$ cat src/rtl/count_seq_ctrl.sv
// rtl/count_seq_ctrl.sv - terminal-count sequencer with one-shot/auto-reload modes, pause and wrap counting
module count_seq_ctrl #(
    parameter int W      = 4,
    parameter int WRAP_W = 8
) (
    input  logic              clk,
    input  logic              reset,
    input  logic              start,
    input  logic              stop,
    input  logic              pause,
    input  logic              reload,
    input  logic [W-1:0]      term,
    output logic [W-1:0]      count,
    output logic              done,
    output logic              busy,
    output logic [1:0]        state,
    output logic [WRAP_W-1:0] wraps
);

    localparam logic [1:0] S_IDLE  = 2'b00;
    localparam logic [1:0] S_RUN   = 2'b01;
    localparam logic [1:0] S_PAUSE = 2'b10;
    localparam logic [1:0] S_DONE  = 2'b11;

    localparam logic [WRAP_W-1:0] WRAPS_MAX = {WRAP_W{1'b1}};

    logic [1:0]   state_q;
    logic [W-1:0] term_q;

    // stop outranks everything, including a simultaneous start or a terminal edge
    always_ff @(posedge clk or negedge reset) begin
        if (!reset) begin
            state_q <= S_IDLE;
            count   <= '0;
            term_q  <= '0;
            done    <= 1'b0;
            wraps   <= '0;
        end else begin
            done <= 1'b0;
            if (stop) begin
                state_q <= S_IDLE;
                count   <= '0;
            end else begin
                case (state_q)
                    S_IDLE, S_DONE: begin
                        if (start) begin
                            state_q <= S_RUN;
                            count   <= '0;
                            term_q  <= term;
                            wraps   <= '0;
                        end
                    end
                    S_RUN: begin
                        if (pause) begin
                            state_q <= S_PAUSE;
                        end else if (count == term_q) begin
                            count   <= '0;
                            done    <= 1'b1;
                            state_q <= reload ? S_RUN : S_DONE;
                            if (wraps != WRAPS_MAX) begin
                                wraps <= wraps + 1'b1;
                            end
                        end else begin
                            count <= count + 1'b1;
                        end
                    end
                    S_PAUSE: begin
                        // the release edge only resumes; the next increment happens one edge later
                        if (!pause) begin
                            state_q <= S_RUN;
                        end
                    end
                    default: begin
                        state_q <= S_IDLE;
                    end
                endcase
            end
        end
    end

    assign state = state_q;
    assign busy  = (state_q == S_RUN) || (state_q == S_PAUSE);

endmodule

$ cat config.mk
export PLATFORM = ihp-sg13g2
export DESIGN_NAME = count_seq_ctrl
export DESIGN_NICKNAME = d
export VERILOG_FILES = /design/src/rtl/count_seq_ctrl.sv
export SDC_FILE = /design/constraint.sdc
export NUM_CORES = 1
export LEC_CHECK = 0
export BUFFER_PORTS_ARGS = -buffer_cell sg13g2_buf_1
export CAP_MARGIN = 20
export CORE_AREA = 20 20 83 86
export CTS_CLUSTER_SIZE = 7
export DETAILED_ROUTE_END_ITERATION = 12
export DIE_AREA = 0 0 103 106
export PLACE_DENSITY_LB_ADDON = 0.3
export SLEW_MARGIN = 5
export SYNTH_ARGS = -nofsm -noshare
export SYNTH_HDL_FRONTEND = slang
export SYNTH_SLANG_ARGS = --single-unit
$ cat constraint.sdc
create_clock -name clk -period 2.6 [get_ports clk]
set_input_delay 0.26 -clock clk [delete_from_list [all_inputs] [get_ports clk]]
set_output_delay 0.26 -clock clk [all_outputs]
set_load 0.1 [all_outputs]
==> results.toml <==
[floorplanning]
die_area_mm2 = 0.0109
core-area_mm2 = 0.00377
nWellTaps = 0
start_util = 0.532
rows = 16
fp.dieW_um = 103
fp.dieH_um = 106
io_pins = 26

[global_routing]
grt_pass1_vias = 985
antenna_found_initial = 0
grt_max_degree = 9
grt_util_all_layers = 0.0511
grt_pass1_wl_um = 6020
grt_overflow = 0

[finish]
layout.nets = 166
area_growth_pct = 10.7
seqCellArea_um2 = 931
drive_gt1_frac = 0.0903
final_cells = 155
final_area_mm2 = 0.00222
multi_input_area_um2 = 958
diodes = 0
nFillCells = 221
utilization = 0.588

[sta]
skew_ns = 0.0132
drv_fanout = 0
hold_ws_ns = 0.263
post-route-period-util = 0.558
rsz0062_at_grt = "false"
setup_viol_count_final = 0
period_needed_ns = 1.45
drv_slew = 0
fin_setup_tns_ns = 0
hold_violations = 0
tightest_slew_ns = 0.424
fmax_mhz = 689
slew_headroom = 0.831

[detailed_routing]
wl_metal2_um = 1920
metal4_length_um = 37
first_pass_iters = 3
drcViolationCount = 0
viasPerCell = 6.37
drt_iter0_drc = 63
wl_um = 3820
wl_per_cell_um = 24.6
ant_nets = 0
dr_wl_metal3_um = 1860
via_count = 987

[critical_path]
slowest_delay_ns = 0.38
critPathMaxFanout = 8
worstReg2RegEnd = "wraps[3]$_DFFE_PN0P_"
cp_slowest_cell = "buf_1"
critPathLaunch = "state[1]$_DFFE_PN0P_"
cp-end-kind = "output pin"
crit_type = "reg2out"
path_common_cell = "buf_1"
required_ns = 2.34
cp.arrival_ns = 1.19
cp-endpoint = "busy"
path_cells = "buf_1, xor2_1, buf_1"
r2r_cells = 5
cp-start-kind = "register"
reg2reg_slack_ns = 1.21
timing.rr.start = "count[0]$_DFFE_PN0P_"

[pwr]
leakagePower_nw = 102
power_density_mw_per_mm2 = 439
ir_worst_vdd_mv = 2.97

[hold_path]
hold_class = "in2reg"

[clock_network]
post_cts_resized = 0
clk_latency_ns = 0.19
postCtsSetupBuffers = 0
clock-sinks = 19
path_clk_slew_ns = 0.07
clock-root-buffer = "buf_2"
cts.htree.levels = 2
cts_made_buffers = 5
cts_max_path_buffers = 2
cts_tree = "built"
cts.hold.buffers_added = 0

[placement]
dp_cells = 149
dpl_cell_area_mm2 = 0.00217
hpwl_um = 2970
place_congestion = 0.506
portBuffers = 25

[synthesis]
synth_top_area_share = 0.464
avgSynthCellArea_um2 = 16.3
yosysSeqAreaShare = 0.464
synthesis.nets = 133
synth_cells = 123
ys.flop_type = "dfrbpq_1"
syn_area_mm2 = 0.00201
ys_ff_latch = 19
netlist_top_cells_area = "dfrbpq_1, a21oi_1, mux2_1"
yosys_warnings = 1
synth_top_area_cell = "dfrbpq_1"
ys_types = 33

[job]
drv_cap = 0

[status]
status = "completed"
-- sequential cells by signal, summed over array words and instances (netlist names) --
| register | count |
|---|---|
| count | 4 |
| done | 1 |
| wraps | 8 |
| state | 2 |
| term_q | 4 |
-- Yosys cell counts (2+ instances only) --
master / number
inv_1: 13
nor2b_2: 2
xnor2_1: 4
dfrbpq_1: 19
nand3_1: 9
nor2b_1: 2
o21ai_1: 6
nor2_1: 3
nor3_2: 3
a21o_1: 3
and2_1: 3
or2_1: 2
nand2b_1: 3
a22oi_1: 7
nand2_1: 6
nand4_1: 4
nor3_1: 3
nor4_1: 3
mux2_1: 5
a21oi_1: 10
-- worst max-delay path, delay by kind of cell (launching register included) --
kind                   cells  cell delay [ns]
flip-flops                 1             0.22
buffers and inverters      2             0.56
XOR/XNOR                   1             0.21
-- final cells by class --
class / count / area share
Inverter: 13 / 0.0319
Timing Repair Buffer: 29 / 0.0948
Clock inverter: 1 / 0.00245
Multi-Input combinational cell: 88 / 0.431
Clock buffer: 5 / 0.0204
Sequential cell: 19 / 0.419
-- per-layer routing --
layer,up-vias,part of all wire,track usage
Metal1,515,-,-
Metal2,467,0.50,0.131
Metal3,5,0.49,0.0810
Metal4,0,0.0097,0
Metal5,-,0,0
-- logic make-up after synthesis --
family	synth area share
AND/OR/NAND/NOR	0.252
AO/OA/AOI/OAI	0.144
flip-flops	0.464
buffers and inverters	0.0588
XOR/XNOR	0.0362
multiplexers	0.0452
-- worst min path at each step --
stage | to | from | cells after the start | slack, ns
final | term_q[2]$_DFFE_PN0P_ | term[2] | 2 | 0.26
after global routing | term_q[0]$_DFFE_PN0P_ | term[0] | 2 | 0.24
after CTS | term_q[0]$_DFFE_PN0P_ | term[0] | 2 | 0.25
after detailed placement | term_q[3]$_DFFE_PN0P_ | term_q[3]$_DFFE_PN0P_ | 1 | 0.32
after global placement | wraps[3]$_DFFE_PN0P_ | wraps[3]$_DFFE_PN0P_ | 2 | 0.31
after floorplan | term_q[0]$_DFFE_PN0P_ | term_q[0]$_DFFE_PN0P_ | 1 | 0.31
-- cell usage in the layout, fill, tap and decap left out, types with 2 or more instances in the layout --
cell type,Yosys,routed
nand4_1,4,4
a21oi_1,10,10
inv_1,13,14
or2_1,2,2
nor2b_2,2,2
nand2b_1,3,3
dfrbpq_1,19,19
and2_1,3,3
nand3_1,9,9
nor4_1,3,3
o21ai_1,6,6
xnor2_1,4,4
nand2_1,6,6
nor2_1,3,3
buf_2,1,5
nor3_2,3,3
nor2b_1,2,2
a21o_1,3,3
buf_1,0,29
mux2_1,5,5
a22oi_1,7,7
nor3_1,3,3
-- metrics by stage --
stage	power (mW)	setup slack (ns)
5_1_grt	1.01	1.06
3_3_place_gp	0.875	1.29
3_5_place_dp	0.880	1.25
4_1_cts	0.981	1.14
6_report	0.975	1.15
2_1_floorplan	0.815	0.565
-- where the power goes --
part | switching, mW | total, mW | internal, mW
Clock | 0.0641 | 0.104 | 0.0395
Sequential | 0.0413 | 0.528 | 0.487
Combinational | 0.270 | 0.343 | 0.0724
Total | 0.376 | 0.975 | 0.599
Note: power is estimated with default switching activity, not from simulation.
